`src/rtl/calc_pkg.sv`:
```
// Shared key codes, FSM states and operation encoding for the calculator core.
package calc_pkg;

    localparam logic [3:0] KEY_ADD = 4'd0;
    localparam logic [3:0] KEY_SUB = 4'd1;
    localparam logic [3:0] KEY_MUL = 4'd2;
    localparam logic [3:0] KEY_DIV = 4'd3;
    localparam logic [3:0] KEY_EQU = 4'd4;
    localparam logic [3:0] KEY_CLR = 4'd5;

    typedef enum logic [1:0] {
        IDLE,
        WAIT_B,
        EXEC,
        DONE
    } state_t;

    // Operation codes mirror the low two bits of the operator keys.
    typedef enum logic [1:0] {
        OP_ADD = 2'd0,
        OP_SUB = 2'd1,
        OP_MUL = 2'd2,
        OP_DIV = 2'd3
    } op_t;

endpackage

```
`src/rtl/calc_seq_muldiv.sv`:
```
// Iterative unsigned shift-add multiplier and restoring divider sharing one
// 2*WIDTH accumulator; one iteration per clock, WIDTH iterations per operation.
module calc_seq_muldiv #(
    parameter int WIDTH = 8
) (
    input  logic               clk,
    input  logic               rst,
    input  logic               start,
    input  logic               op_is_div,
    input  logic [WIDTH-1:0]   a,
    input  logic [WIDTH-1:0]   b,
    output logic               done,
    output logic [2*WIDTH-1:0] prod_or_qr
);
    localparam int CW = $clog2(WIDTH + 1);

    logic [2*WIDTH-1:0] acc;
    logic [2*WIDTH-1:0] acc_n;
    logic [WIDTH-1:0]   opnd;
    logic               div_mode;
    logic [CW-1:0]      cnt;
    logic [WIDTH:0]     mul_sum;
    logic [WIDTH:0]     div_shift;
    logic               div_borrow;
    logic [WIDTH-1:0]   div_rem;

    // Multiply: acc = {partial product, remaining multiplier bits}.
    // Divide:   acc = {partial remainder, dividend shifting into quotient}.
    always_comb begin
        mul_sum    = {1'b0, acc[2*WIDTH-1:WIDTH]} + (acc[0] ? {1'b0, opnd} : '0);
        div_shift  = {acc[2*WIDTH-1:WIDTH], acc[WIDTH-1]};
        div_borrow = div_shift < {1'b0, opnd};
        div_rem    = WIDTH'(div_shift - {1'b0, opnd});
        if (div_mode) begin
            acc_n = div_borrow ? {div_shift[WIDTH-1:0], acc[WIDTH-2:0], 1'b0}
                               : {div_rem, acc[WIDTH-2:0], 1'b1};
        end else begin
            acc_n = {mul_sum, acc[WIDTH-1:1]};
        end
    end

    always_ff @(posedge clk) begin
        if (!rst) begin
            cnt      <= '0;
            div_mode <= 1'b0;
        end else if (start) begin
            cnt      <= CW'(WIDTH);
            div_mode <= op_is_div;
        end else if (cnt != '0) begin
            cnt <= cnt - CW'(1);
        end
    end

    always_ff @(posedge clk) begin
        if (start) begin
            acc  <= op_is_div ? {{WIDTH{1'b0}}, a} : {{WIDTH{1'b0}}, b};
            opnd <= op_is_div ? b : a;
        end else if (cnt != '0) begin
            acc <= acc_n;
        end
    end

    // done marks the cycle doing the final iteration; prod_or_qr is that
    // iteration's outcome so the caller can register it on the same edge.
    assign done       = (cnt == CW'(1));
    assign prod_or_qr = acc_n;

endmodule

```
`src/rtl/calc_core_param.sv`:
```
// WIDTH-bit unsigned calculator core: key-strobe FSM, single-cycle add/sub,
// iterative mul/div via calc_seq_muldiv, registered 2*WIDTH result and flags.
module calc_core_param
    import calc_pkg::*;
#(
    parameter int WIDTH = 8
) (
    input  logic               clk,
    input  logic               rst,
    input  logic               key_valid,
    input  logic [3:0]         key,
    input  logic [WIDTH-1:0]   data_in,
    output logic               busy,
    output logic [2*WIDTH-1:0] result,
    output logic               result_valid,
    output logic               overflow,
    output logic               div_error
);
    state_t             state;
    state_t             state_n;
    op_t                op;
    logic [WIDTH-1:0]   a_reg;
    logic [WIDTH-1:0]   b_reg;
    logic               key_op;
    logic               key_equ;
    logic               key_clr;
    logic               load_a;
    logic               load_op;
    logic               load_b;
    logic               start_md;
    logic               finish;
    logic               md_done;
    logic [2*WIDTH-1:0] md_result;
    logic [2*WIDTH-1:0] result_n;
    logic [WIDTH:0]     add_sum;
    logic [WIDTH:0]     sub_diff;
    logic               b_zero;
    logic               overflow_n;
    logic               div_error_n;

    assign key_op  = key_valid && (key <= KEY_DIV);
    assign key_equ = key_valid && (key == KEY_EQU);
    assign key_clr = key_valid && (key == KEY_CLR);
    assign b_zero  = (b_reg == '0);
    assign busy    = (state == EXEC);

    // The iterative unit loads B straight from data_in on the EQU edge.
    calc_seq_muldiv #(
        .WIDTH(WIDTH)
    ) u_muldiv (
        .clk       (clk),
        .rst       (rst),
        .start     (start_md),
        .op_is_div (op == OP_DIV),
        .a         (a_reg),
        .b         (data_in),
        .done      (md_done),
        .prod_or_qr(md_result)
    );

    always_comb begin
        state_n  = state;
        load_a   = 1'b0;
        load_op  = 1'b0;
        load_b   = 1'b0;
        start_md = 1'b0;
        finish   = 1'b0;
        case (state)
            IDLE: begin
                if (key_op) begin
                    load_a  = 1'b1;
                    load_op = 1'b1;
                    state_n = WAIT_B;
                end
            end
            WAIT_B: begin
                if (key_op) begin
                    load_op = 1'b1;
                end else if (key_equ) begin
                    load_b   = 1'b1;
                    start_md = 1'b1;
                    state_n  = EXEC;
                end
            end
            EXEC: begin
                case (op)
                    OP_MUL:  finish = md_done;
                    OP_DIV:  finish = b_zero || md_done;
                    default: finish = 1'b1;
                endcase
                if (finish) state_n = DONE;
            end
            default: state_n = IDLE;
        endcase
        // CLR overrides every transition, including a completion.
        if (key_clr) begin
            state_n  = IDLE;
            load_a   = 1'b0;
            load_op  = 1'b0;
            load_b   = 1'b0;
            start_md = 1'b0;
            finish   = 1'b0;
        end
    end

    always_comb begin
        add_sum     = {1'b0, a_reg} + {1'b0, b_reg};
        sub_diff    = {1'b0, a_reg} - {1'b0, b_reg};
        result_n    = md_result;
        overflow_n  = 1'b0;
        div_error_n = 1'b0;
        case (op)
            OP_ADD: begin
                result_n   = {{(WIDTH-1){1'b0}}, add_sum};
                overflow_n = add_sum[WIDTH];
            end
            OP_SUB: begin
                result_n   = {{WIDTH{1'b0}}, sub_diff[WIDTH-1:0]};
                overflow_n = sub_diff[WIDTH];
            end
            OP_DIV: begin
                if (b_zero) begin
                    result_n    = '0;
                    div_error_n = 1'b1;
                end
            end
            default: ;
        endcase
    end

    always_ff @(posedge clk) begin
        if (!rst) state <= IDLE;
        else      state <= state_n;
    end

    always_ff @(posedge clk) begin
        if (!rst || key_clr) begin
            a_reg        <= '0;
            b_reg        <= '0;
            op           <= OP_ADD;
            result       <= '0;
            result_valid <= 1'b0;
            overflow     <= 1'b0;
            div_error    <= 1'b0;
        end else begin
            if (load_a)  a_reg <= data_in;
            if (load_op) op    <= op_t'(key[1:0]);
            if (load_b)  b_reg <= data_in;
            result_valid <= finish;
            // The outputs change only here; they are held through IDLE.
            if (finish) begin
                result    <= result_n;
                overflow  <= overflow_n;
                div_error <= div_error_n;
            end
        end
    end

endmodule
```
`config.mk`:
```
export PLATFORM = asap7
export DESIGN_NAME = calc_core_param
export DESIGN_NICKNAME = d
export VERILOG_FILES = /design/src/rtl/calc_pkg.sv /design/src/rtl/calc_seq_muldiv.sv /design/src/rtl/calc_core_param.sv
export SDC_FILE = /design/constraint.sdc
export NUM_CORES = 1
export LEC_CHECK = 0
export BUFFER_PORTS_ARGS = -buffer_cell BUFx4_ASAP7_75t_R
export CAP_MARGIN = 20
export CORE_MARGIN = 1
export CORE_UTILIZATION = 42
export CORNER = TC
export CTS_CLUSTER_DIAMETER = 30
export CTS_CLUSTER_SIZE = 16
export DETAILED_ROUTE_END_ITERATION = 8
export GPL_TIMING_DRIVEN = 0
export PLACE_DENSITY = 0.58
export SETUP_SLACK_MARGIN = 50.0
export SYNTH_ARGS = -nofsm -noshare
export SYNTH_HDL_FRONTEND = slang
export SYNTH_HIERARCHICAL = 1
export SYNTH_MINIMUM_KEEP_SIZE = 0
export SYNTH_SLANG_ARGS = --single-unit
export TNS_END_PERCENT = 5
```
`constraint.sdc`:
```
# times in ps, capacitances in fF
create_clock -name clk -period 1164 [get_ports clk]
set_input_delay 349.2 -clock clk [delete_from_list [all_inputs] [get_ports clk]]
set_output_delay 349.2 -clock clk [all_outputs]
set_load 1 [all_outputs]
```
Word level (Yosys, flattened, before mapping). Index checks and enable logic that the tools add are counted.

Mux-type cells: 32. Order comparisons: 2. Equal/unequal tests: 12. Bitwise operators: 1. Add/subtract/negate cells: 5. Reduce and logical (&&, ||, !) cells: 15.

Operator list (number): $mux W16 (5); $pmux W16 S3 (1); $mux W8 (3); $add A8 B8 Y9 (2); $mux W1 (14); $lt A9 B8 Y1 (1); $sub A8 B8 Y9 (1); $eq A4 B3 Y1 const B (2); $logic_not A8 Y1 (1); $mux W2 (4); $mux W4 (2); $sub A8 B8 Y8 (1); $eq A2 B2 Y1 const B (3); $ne A2 B2 Y1 const B (3); $pmux W2 S3 (1); $reduce_or A2 Y1 (3); $eq A2 B1 Y1 const B (2); $eq A4 B1 Y1 const B (1); $le A4 B2 Y1 const B (1); $logic_not A2 Y1 (2); $pmux W1 S2 (2); $reduce_and A4 Y1 (1); $reduce_bool A4 Y1 (1); $sub A4 B1 Y4 const B (1); 6 further kinds (9).

Output and inout port bits: 20. Input port bits: 15. Logic and storage cells: 80. Register bits after elaboration: 68.

Longest topological paths before layout. Gate-level depths: netlist of run 1.

Word-level depth: 7. Depth in mapped cells: 14. Gate-level depth less buffers: 12.

By module. Netlist of run 1, hierarchy kept.

By module, submodules not included: calc_core_param (area an instance 36.319 µm², instances 1, seq. area each 11.372 µm², cells an instance 284); calc_seq_muldiv (area an instance 36.304 µm², instances 1, seq. area each 8.456 µm², cells an instance 301).

Worst setup path before layout of run 1. No wires, ideal clock.

Kind: input-to-reg. Start point: input port key_valid. End point: register u_muldiv.acc[2]. Data required time: 1157.2 ps. Arrival: 604.5 ps. Path slack: 552.7 ps. Stages on the path: 9. Setup time: 6.8 ps. Path buffers: 2. Path through: INVx1 OR4x1 OR3x1 BUFx2 INVx2 INVx1 AND3x1 BUFx2 AO222x2.

Longest elaborated chain between the ends: 6. Elaborated cells on any way between the ends: 9. Classes of those cells: mux (5); reduce/logical (4).

Ends and longest elaborated chain: from (decl) (line calc_core_param.sv:10) `input logic key_valid,`; $logic_and A1 B1 Y1 (line calc_core_param.sv:42) `assign key_equ = key_valid && (key == KEY_EQU);`; $mux W1 (3 in series); $mux W1 (*); named net load_b (line calc_core_param.sv:29) `logic load_b;`; $mux W16 / $reduce_bool A2 Y1 (equally long branches); to (signal assigned) (line calc_seq_muldiv.sv:56) `acc <= op_is_div ? {{WIDTH{1'b0}}, a} : {{WIDTH{1'b0}}, b};`; to (signal assigned) (line calc_seq_muldiv.sv:59) `acc <= acc_n;`; to (decl) (line calc_seq_muldiv.sv:17) `logic [2*WIDTH-1:0] acc;`.

The timed path passes the listed nets; every way through them passes the cells marked *. A chain may end at the register's enable or synchronous reset.

Final worst setup path of run 1.
Start point: input port key_valid. End point: register u_muldiv.acc[5].

The elaborated chain is that of the path after synthesis.

==> results.md, run 1 <==
* DP Cell Count at 715
* Worst path depth at 10
* Fin crit period at 617 ps
* Synthesis-stage register bit count at 68
* Residual DRC at 0
* RSZ-0062 raised after global routing: false
* Worst reg2reg path depth at 14
* Share of flip-flops with an asynchronous set or reset at 0
* Internal power at 0.194 mW
* Drt first pass iters at 4
* Slowest CP cell: AO222x2
* Final hold vios at 0
* Worst setup margin at 547 ps
* Max_slew headroom at 0.716
* Ports at 35
* Multi-input gate area at 45.3 um^2
* Die width at 15.1 um
* Hpwl dp at 1.27 mm
* Placer congestion estimate at 0.571
* Switching Share at 0.366
* Worst-path clk slew at 27 ps
* CP endpoint kind: flip-flop
* # hold bufs at CTS at 0
* CP cell instances: BUFx4 > INVx1 > OR4x1 > OR3x1 > BUFx2 > INVx2 > INVx1 > AND3x1 > BUFx2 > AO222x2
* Critical Path RT at 1224 ps
* # rows at 48
* Clk buf depth at 2
* Vias per inst at 7.45
* Final core utilization at 0.479
* Delay of the slowest critical-path stage at 48 ps
* Psw at 0.112 mW
* Vias post-DR at 5446
* Final instance area at 81.5 um^2
* Worst-skew pair later-pin latency at 66 ps
* Ys Warns at 33
* Die Area at 229 um^2
* Largest net degree at the start of global routing at 15
* Reg2reg setup slack at 649 ps
* Share of layout cells above drive strength 1 at 0.465
* Nature of the critical path startpoint: primary input
* Worst hold slack at 60.9 ps
* FILL cells at 918
* GRT overflow at 0
* Total power draw at 0.306 mW
* Post-Syn Area at 72.6 um^2
* Largest delay contributor family on the critical path: buffers and inverters
* R2r startpoint: u_muldiv/acc[0]$_DFFE_PP_
* Nets at 651
* Worst hold path class: reg2reg
* Post-DR wirelength/cell at 2.24 um
* Clk sinks at 68
* CP Max Fanout at 13
* Final number of max-transition violations at 0
* GRT Resource Usage Total at 0.0878
* Least-Margin Pin Slew at 90.9 ps
* Place WS at 482 ps
* Worst vdd ir at 1.47 mV
* Pwr/cell area at 3750 nW/um^2
* Final setup vio count at 0
* ANT cells at 0
* Synth Instances at 585
* IO Port Bufs at 34
* Reg area at 19.8 um^2
* Sequential share of power at 0.308
* Max Cap Viol at 0
* Root buffer cell: BUFx4
* Core area at 170 um^2
* Worst setup path endpoint: u_muldiv/acc[5]$_DFFE_PP_
* Pleak at 83.4 nW
* Status: finished, final reports clean
* Postcts setup bufs at 0
* Combinational cell fraction of total power at 0.477
* Worst setup path startpoint: key_valid
* CTS resizes at 0
* Post-route ant nets at 0
* Clock power frac at 0.215
* Total Routed Length at 1.64 mm
* Top FF cell, synth: DFFHQNx1
* Setup Skew at 5.32 ps
* R2r endpoint: result[14]$_SDFFE_PP0P_
* TNS Setup at 0 ps
* Die span in y at 15.1 um
* First-pass GRT wire length at 2.52 mm
* Syn nets at 606
* Area post-placement at 78.9 um^2
* CTS tree: built
* Final period util at 0.530
* Library cells used by synthesis at 50
* Post-synthesis average cell area at 0.124 um^2
* Arrival @ worst endpoint at 677 ps
* Num CTS Buffers at 9
* Registers with the most flip-flops: result (16), u_muldiv/acc (16)
* Post-Layout Cell Count at 731
* Vias in the first global route at 4893
* Buffers and inverters on the worst path at 6
* Area growth, synth to finish at 12.2%
* H-tree depth at 3
* Fmax at 1620 MHz
* Starting DRT DRC Count at 166
* Initial Util at 0.427
* Worst Path Class, Setup: in2reg
* Sequential fraction of the synthesis area at 0.273
power by group through the flow:
stage | combinational (mW) | sequential [mW] | clock, mW
floorplan | 0.126 | 0.0964 | 0
global placement | 0.144 | 0.0972 | 0
detailed placement | 0.145 | 0.0974 | 0
CTS | 0.145 | 0.0943 | 0.0667
global route | 0.152 | 0.0949 | 0.0690
finish | 0.146 | 0.0943 | 0.0658
cells in the final DEF (no fill, tap or decap), types with 16 or more instances in the layout:
master,Yosys,layout
OR2x2,23,23
INVx1,75,75
NAND2x1,55,55
OA211x2,43,43
AND2x2,28,28
OA21x2,21,21
DFFHQNx1,68,68
AND3x1,16,16
AO21x1,30,30
BUFx4,0,43
XNOR2x2,29,29
BUFx2,24,24
cell usage after synthesis (all sizes together) (5+ instances only):
cell type | count | share of area
INV | 82 | 0.052
DFFHQN | 68 | 0.27
NAND2 | 55 | 0.066
OA211 | 43 | 0.069
BUF | 41 | 0.051
AO21 | 31 | 0.038
XNOR2 | 30 | 0.066
AND2 | 29 | 0.036
OR2 | 24 | 0.029
OA21 | 21 | 0.030
AND3 | 17 | 0.022
AOI21 | 15 | 0.024
NOR2 | 15 | 0.018
OR3 | 14 | 0.017
AO32 | 12 | 0.019
MAJ | 12 | 0.022
AO221 | 10 | 0.020
AO222 | 10 | 0.024
AO22 | 8 | 0.015
OAI21 | 8 | 0.013
XOR2 | 7 | 0.015
FA | 6 | 0.017
AND4 | 5 | 0.0072
worst min path at each step:
| stage | from | end | slack [ps] | cells after the start |
|---|---|---|---|---|
| 2_1_floorplan | u_muldiv/opnd[1]$_DFFE_PP_ | u_muldiv/opnd[1]$_DFFE_PP_ | 58 | 1 |
| 3_3_place_gp | u_muldiv/opnd[1]$_DFFE_PP_ | u_muldiv/opnd[1]$_DFFE_PP_ | 61 | 1 |
| 3_5_place_dp | u_muldiv/opnd[0]$_DFFE_PP_ | u_muldiv/opnd[0]$_DFFE_PP_ | 62 | 1 |
| 4_1_cts | u_muldiv/opnd[0]$_DFFE_PP_ | u_muldiv/opnd[0]$_DFFE_PP_ | 62 | 1 |
| 5_1_grt | u_muldiv/opnd[1]$_DFFE_PP_ | u_muldiv/opnd[1]$_DFFE_PP_ | 63 | 1 |
| 6_report | u_muldiv/opnd[0]$_DFFE_PP_ | u_muldiv/opnd[0]$_DFFE_PP_ | 61 | 1 |
cell families after synthesis:
family,Yosys count,synth area share
adders and majority gates,18,0.0387
xor gates and xnor gates,37,0.0819
AOI/OAI and AO/OA,176,0.300
and+or+nand+nor,163,0.203
DFF,68,0.273
buffers and inverters,123,0.103
final cells by class:
type,instances,share of cell area
multi-input combinational,394,0.556
sequential,68,0.243
inverter,82,0.0462
buffer,41,0.0458
timing repair buffer,34,0.0426
tap,96,0.0344
clock buffer,11,0.0220
clock inverter,5,0.00949
metal layers:
layer	track usage	routed length (um)	part of all wire	vias to the layer above
M4	0.0167	116	0.071	26
M6	0	0	0	0
M3	0.172	789	0.48	265
M2	0.215	702	0.43	3062
M5	0.0212	28	0.017	0
M1	-	-	-	2093
M7	0	0	0	-
Power figures use the tool's default switching activity.
==> run 2, diff against run 1 <==
- PLACE_DENSITY: 0.58 -> 0.6
- clock period: 1164 -> 495 ps (I/O delays scaled with it)
==> run 2 against run 1 <==
Against the previous run: global-route usage down 0.16 points; sequential share of layout area about the same; wire length fell by 3.7%; register-to-register slack worse by 620 ps; via count down 2.9%; core utilization about the same; non-clock buffer count grew 6; hold slack improved by 0.56 ps; clock skew shrank 0.38 ps; worst setup slack lost 520 ps; sequential power increased by 140%; combinational power grew 140%.
==> results.md, run 2 (synthesized netlist as in run 1, its figures left out) <==
* Status: finished, final reports clean
* Residual DRC at 0 (unchanged)
* Final setup vio count at 0 (unchanged)
* Num CTS Buffers at 9 (unchanged)
* TNS Setup at 0 ps (unchanged)
* Registers with the most flip-flops: result (16), u_muldiv/acc (16)
* Setup Skew at 4.93 ps (-0.384 ps)
* Post-DR wirelength/cell at 2.14 um (-4.5%)
* Initial Util at 0.427 (unchanged)
* Total power draw at 0.694 mW (+130%)
* Final period util at 0.948
* Final number of max-transition violations at 0 (unchanged)
* Multi-input gate area at 45.3 um^2 (unchanged)
* Clk buf depth at 2 (unchanged)
* Die width at 15.1 um (unchanged)
* Slowest CP cell: DFFHQNx1
* H-tree depth at 3 (unchanged)
* CTS tree: built
* Most frequent cells in the layout: 75 x INVx1, 68 x DFFHQNx1, 55 x NAND2x1, 43 x OA211x2, 43 x BUFx4
* Final hold vios at 0 (unchanged)
* Clk sinks at 68 (unchanged)
* Crit path top cell by count: FAx1
* Hold path depth at 1 (unchanged)
* # rows at 48 (unchanged)
* Vias post-DR at 5287 (-2.9%)
* Ports at 35 (unchanged)
* GRT overflow at 0 (unchanged)
* Hold path start: u_muldiv/opnd[0]$_DFFE_PP_
* Drt first pass iters at 4 (unchanged)
* Post-route ant nets at 0 (unchanged)
* DRT M2 WL at 594 um (-15%)
* Hpwl dp at 1.26 mm (-0.70%)
* First-pass GRT wire length at 2.49 mm (-1.1%)
* Largest net degree at the start of global routing at 14 (-1)
* Area growth, synth to finish at 12.1% (about the same)
* Share of layout cells above drive strength 1 at 0.470 (+0.00501)
* Vias per inst at 7.17 (-3.7%)
* Max_slew headroom at 0.763 (+0.0467)
* ANT cells at 0 (unchanged)
* Root buffer cell: BUFx4
* R2r endpoint: result[14]$_SDFFE_PP0P_
* Fin crit period at 469 ps
* Worst vdd ir at 2.85 mV (+94%)
* Worst reg2reg path depth at 14 (unchanged)
* Delay of the slowest critical-path stage at 55 ps (+7 ps)
* Critical Path RT at 548 ps (-676 ps)
* Worst-skew pair later-pin latency at 65 ps (about the same)
* Die Area at 229 um^2 (unchanged)
* R2r startpoint: u_muldiv/acc[0]$_DFFE_PP_
* GRT Resource Usage Total at 0.0862 (-0.00156)
* Core area at 170 um^2 (unchanged)
* CP endpoint kind: flip-flop
* IO Port Bufs at 34 (unchanged)
* Reg2reg setup slack at 26 ps (-623 ps)
* Nature of the critical path startpoint: flip-flop
* Starting DRT DRC Count at 111 (-33%)
* Reg area at 19.8 um^2 (unchanged)
* Worst hold path class: reg2reg
* Fmax at 2130 MHz
* CP cell instances: BUFx6f > BUFx12f > OR3x1 > FAx1 > FAx1 > OR2x2 > MAJx3 > OA21x2 > AO221x1 > OA211x2 > XNOR2x1 > NAND2x1 > AND2x2 > AO32x1
* Least-Margin Pin Slew at 75.9 ps (-15.0 ps)
* Arrival @ worst endpoint at 522 ps (-155 ps)
* Commonest non-fill, non-tap cell in the layout: INVx1
* Vias in the first global route at 5129 (+4.8%)
* Max Cap Viol at 0 (unchanged)
* CP Max Fanout at 4 (-9)
* Nets at 657 (+0.92%)
* Hold Crit Endpoint: u_muldiv/opnd[0]$_DFFE_PP_
* Pleak at 84.0 nW (+0.78%)
* Total Routed Length at 1.58 mm (-3.7%)
* Worst Path Class, Setup: reg2reg
* # hold bufs at CTS at 0 (unchanged)
* M4 WL at 83 um (-28%)
* Placer congestion estimate at 0.559 (-2.1%)
* RSZ-0062 raised after global routing: true
* Worst-path clk slew at 23 ps (-4 ps)
* Die span in y at 15.1 um (unchanged)
* FILL cells at 884 (-3.7%)
* Routed length on M3 at 860 um (+9.0%)
* Pwr/cell area at 8530 nW/um^2 (+130%)
-- run 2: worst max-delay path by stage --
stage	startpoint	endpoint
finish	u_muldiv/acc[0]$_DFFE_PP_	result[14]$_SDFFE_PP0P_
global route	u_muldiv/acc[0]$_DFFE_PP_	result[14]$_SDFFE_PP0P_
CTS	u_muldiv/acc[0]$_DFFE_PP_	result[14]$_SDFFE_PP0P_
detailed placement	u_muldiv/acc[0]$_DFFE_PP_	result[14]$_SDFFE_PP0P_
global placement	u_muldiv/acc[0]$_DFFE_PP_	result[14]$_SDFFE_PP0P_
floorplan	u_muldiv/acc[0]$_DFFE_PP_	result[14]$_SDFFE_PP0P_
-- run 2: stage by stage --
step / hold WS, ps / cells / instance area, um^2 / util / setup slack [ps]
after floorplan: 58.0 / 585 / 72.6 / - / 15.1
after global placement: 60.9 / 715 / 78.9 / 0.464 / -4.98
after detailed placement: 61.2 / 715 / 78.9 / 0.464 / -10.8
after CTS: 60.5 / 735 / 81.2 / 0.478 / 24.7
after global routing: 63.0 / 737 / 81.4 / 0.479 / 14.4
final: 61.5 / 737 / 81.4 / 0.479 / 25.9
-- run 2: metal layers --
metal,GRT usage,part of all wire,vias up
M2,0.178,0.38,2940
M6,0,0,0
M4,0.0202,0.053,35
M7,0,0,-
M1,-,-,2106
M5,0.0210,0.023,0
M3,0.195,0.55,206
-- run 2: repair_timing --
| action | CTS | global route |
|---|---|---|
| pin swaps | 8 | 5 |
| setup buffers | 4 | 2 |
| endpoints found under the hold margin | 0 | 0 |
| endpoints found under the setup margin | 4 | 2 |
| resized for setup | 2 | 0 |
-- run 2: cell type report --
cell class	count	share of cell area
clock inverters	4	0.00430
clock buffers	12	0.0177
inverters	82	0.0462
flip-flops and latches	68	0.244
multi-input cells	394	0.557
plain buffers	41	0.0482
repair buffers	40	0.0491
well taps	96	0.0344
-- run 2: report_power, final --
part	total, mW	internal [mW]	leakage, nW	switching, mW
clock	0.121	0.0573	2.23	0.0641
sequential	0.222	0.202	15.0	0.0196
combinational	0.351	0.182	66.8	0.169
total	0.694	0.442	84.0	0.252
-- run 2: critical path: cells and delay by family, from the launching register on --
family,cells,cell delay [ps]
buffers and inverters,2,39
XOR/XNOR,1,22
AND/OR/NAND/NOR,4,102
adder cells (fa/ha/maj),3,116
flip-flops,1,55
AO/OA/AOI/OAI,4,122
==> run 3, diff against run 2 <==
- clock period: 495 -> 380 ps (I/O delays scaled with it)
==> run 3 against run 2 <==
Against the previous run: the run now ends with negative setup slack unresolved; first-iteration DRC count is 13% higher; cell count stayed put; total power is 32% higher; sequential share of layout area is 0.14 points lower; clock power is 31% higher; hold slack worse by 0.61 ps; critical path depth stayed put; design area is 0.81% higher; register-to-register slack worse by 110 ps.
==> results.md, run 3 (synthesized netlist as in run 1, its figures left out) <==
* Die Area at 229 um^2 (unchanged)
* Multi-input gate area at 45.5 um^2 (+0.45%)
* RSZ-0062 raised after global routing: true
* CP endpoint kind: flip-flop
* Fin crit period at 467 ps (-1.63 ps)
* H-tree depth at 3 (unchanged)
* Num CTS Buffers at 9 (unchanged)
* Vias post-DR at 5326 (+0.74%)
* Status: complete, but fails checks
* Failing checks: negative setup slack
* Worst-path clk slew at 22 ps (about the same)
* Share of layout cells above drive strength 1 at 0.487 (+0.0172)
* Hpwl dp at 1.26 mm (unchanged)
* ANT cells at 0 (unchanged)
* Drt first pass iters at 4 (unchanged)
* Setup Skew at 4.96 ps (+0.0256 ps)
* Vias in the first global route at 5136 (+0.14%)
* DR top layer: M5
* Pwr/cell area at 11200 nW/um^2 (+31%)
* Core area at 170 um^2 (unchanged)
* Nature of the critical path startpoint: flip-flop
* Worst Path Class, Setup: reg2reg
* Worst-skew pair later-pin latency at 65 ps (about the same)
* Final setup vio count at 10 (+10)
* Max Cap Viol at 0 (unchanged)
* Routed length on M3 at 864 um (+0.47%)
* Critical Path RT at 432 ps (-115 ps)
* GRT overflow at 0 (unchanged)
* IO Port Bufs at 34 (unchanged)
* Ports at 35 (unchanged)
* Nets at 657 (unchanged)
* Die width at 15.1 um (unchanged)
* GRT Resource Usage Total at 0.0865 (+0.000305)
* Commonest non-fill, non-tap cell in the layout: INVx1
* Starting DRT DRC Count at 125 (+13%)
* Worst hold path class: reg2reg
* Placer congestion estimate at 0.559 (unchanged)
* Vias per inst at 7.23 (+0.74%)
* Die span in y at 15.1 um (unchanged)
* Total Routed Length at 1.58 mm (about the same)
* Area growth, synth to finish at 13.0%
* Root buffer cell: BUFx4
* Worst setup margin at -87.4 ps (-113 ps)
* Worst vdd ir at 3.62 mV (+27%)
* Least-Margin Pin Slew at 75.7 ps (-0.212 ps)
* Final core utilization at 0.483 (+0.00386)
* Fmax at 2140 MHz (+0.35%)
* Worst hold slack at 60.9 ps (-0.612 ps)
* CP Max Fanout at 4 (unchanged)
* Clk sinks at 68 (unchanged)
* Residual DRC at 0 (unchanged)
* M4 WL at 80 um (-3.6%)
* Final hold vios at 0 (unchanged)
* Arrival @ worst endpoint at 520 ps (-2 ps)
* Registers with the most flip-flops: result (16), u_muldiv/acc (16)
* Post-DR wirelength/cell at 2.14 um (about the same)
* Most frequent cells in the layout: 71 x INVx1, 65 x DFFHQNx1, 54 x NAND2x1, 43 x OA211x2, 43 x BUFx4
* Initial Util at 0.427 (unchanged)
* Pleak at 85.8 nW (+2.1%)
* Largest net degree at the start of global routing at 14 (unchanged)
* Clk buf depth at 2 (unchanged)
* Post-route ant nets at 0 (unchanged)
* First-pass GRT wire length at 2.50 mm (+0.32%)
* CTS tree: built
* DRT M2 WL at 594 um (unchanged)
* Max_slew headroom at 0.763 (about the same)
* Reg area at 19.9 um^2 (+0.22%)
* Final period util at 1.23 (+0.282)
* Final number of max-transition violations at 0 (unchanged)
* # rows at 48 (unchanged)
* FILL cells at 892 (+0.90%)
-- run 3: cell count changes in the layout (fill, tap and decap cells not counted), moves of 2 or more --
cell / before / now
BUFx2: 23 / 18
BUFx6f: 7 / 10
DFFHQNx1: 68 / 65
DFFHQNx2: 0 / 3
INVx1: 75 / 71
INVx2: 4 / 6
-- run 3: power breakdown --
group / switching [mW] / total [mW] / internal (mW)
logic: 0.222 / 0.469 / 0.247
registers: 0.0257 / 0.290 / 0.264
clock network: 0.0835 / 0.158 / 0.0746
-- run 3: cell type report --
type,count,area share
plain buffers,41,0.0505
multi-input cells,394,0.555
repair buffers,40,0.0494
clock buffers,12,0.0176
well taps,96,0.0341
inverters,82,0.0474
flip-flops and latches,68,0.242
clock inverters,4,0.00426
-- run 3: repair_timing --
action                                  CTS  global route
endpoints found under the setup margin   35            29
setup buffers                             4             2
pin swaps                                14            14
gates resized for setup                  21             9
hold buffers                              0             0
-- run 3: worst paths after layout --
check	startpoint	end	slack (ps)	cells past startpoint
max	u_muldiv/acc[0]$_DFFE_PP_	result[14]$_SDFFE_PP0P_	-87	14
min	u_muldiv/opnd[0]$_DFFE_PP_	u_muldiv/opnd[0]$_DFFE_PP_	61	1
max reg2reg	u_muldiv/acc[0]$_DFFE_PP_	result[14]$_SDFFE_PP0P_	-87	14
min reg2reg	u_muldiv/opnd[0]$_DFFE_PP_	u_muldiv/opnd[0]$_DFFE_PP_	61	1
-- run 3: stage by stage --
stage	setup TNS, ps	cell area (um^2)	cells	total power, mW	worst slack, ps
2_1_floorplan	-275	72.6	585	0.681	-99.9
3_3_place_gp	-1430	78.9	715	0.738	-120
3_5_place_dp	-1534	78.9	715	0.741	-126
4_1_cts	-308	81.7	735	0.915	-90.3
5_1_grt	-544	82.1	737	0.950	-100
6_report	-423	82.1	737	0.917	-87.4
-- run 3: layer usage --
metal,GRT usage,vias up
M1,-,2106
M4,0.0202,35
M5,0.0210,0
M7,0,-
M3,0.196,204
M2,0.178,2981
M6,0,0
-- run 3: worst max-delay path, cell delays in order, from the launching register on --
cell,delay (ps)
DFFHQNx1,55
BUFx6f,22
BUFx12f,16
OR3x1,35
FAx1,44
FAx1,43
OR2x2,33
MAJx3,29
OA21x2,29
AO221x1,30
OA211x2,37
XNOR2x1,22
NAND2x1,13
AND2x2,21
AO32x1,23
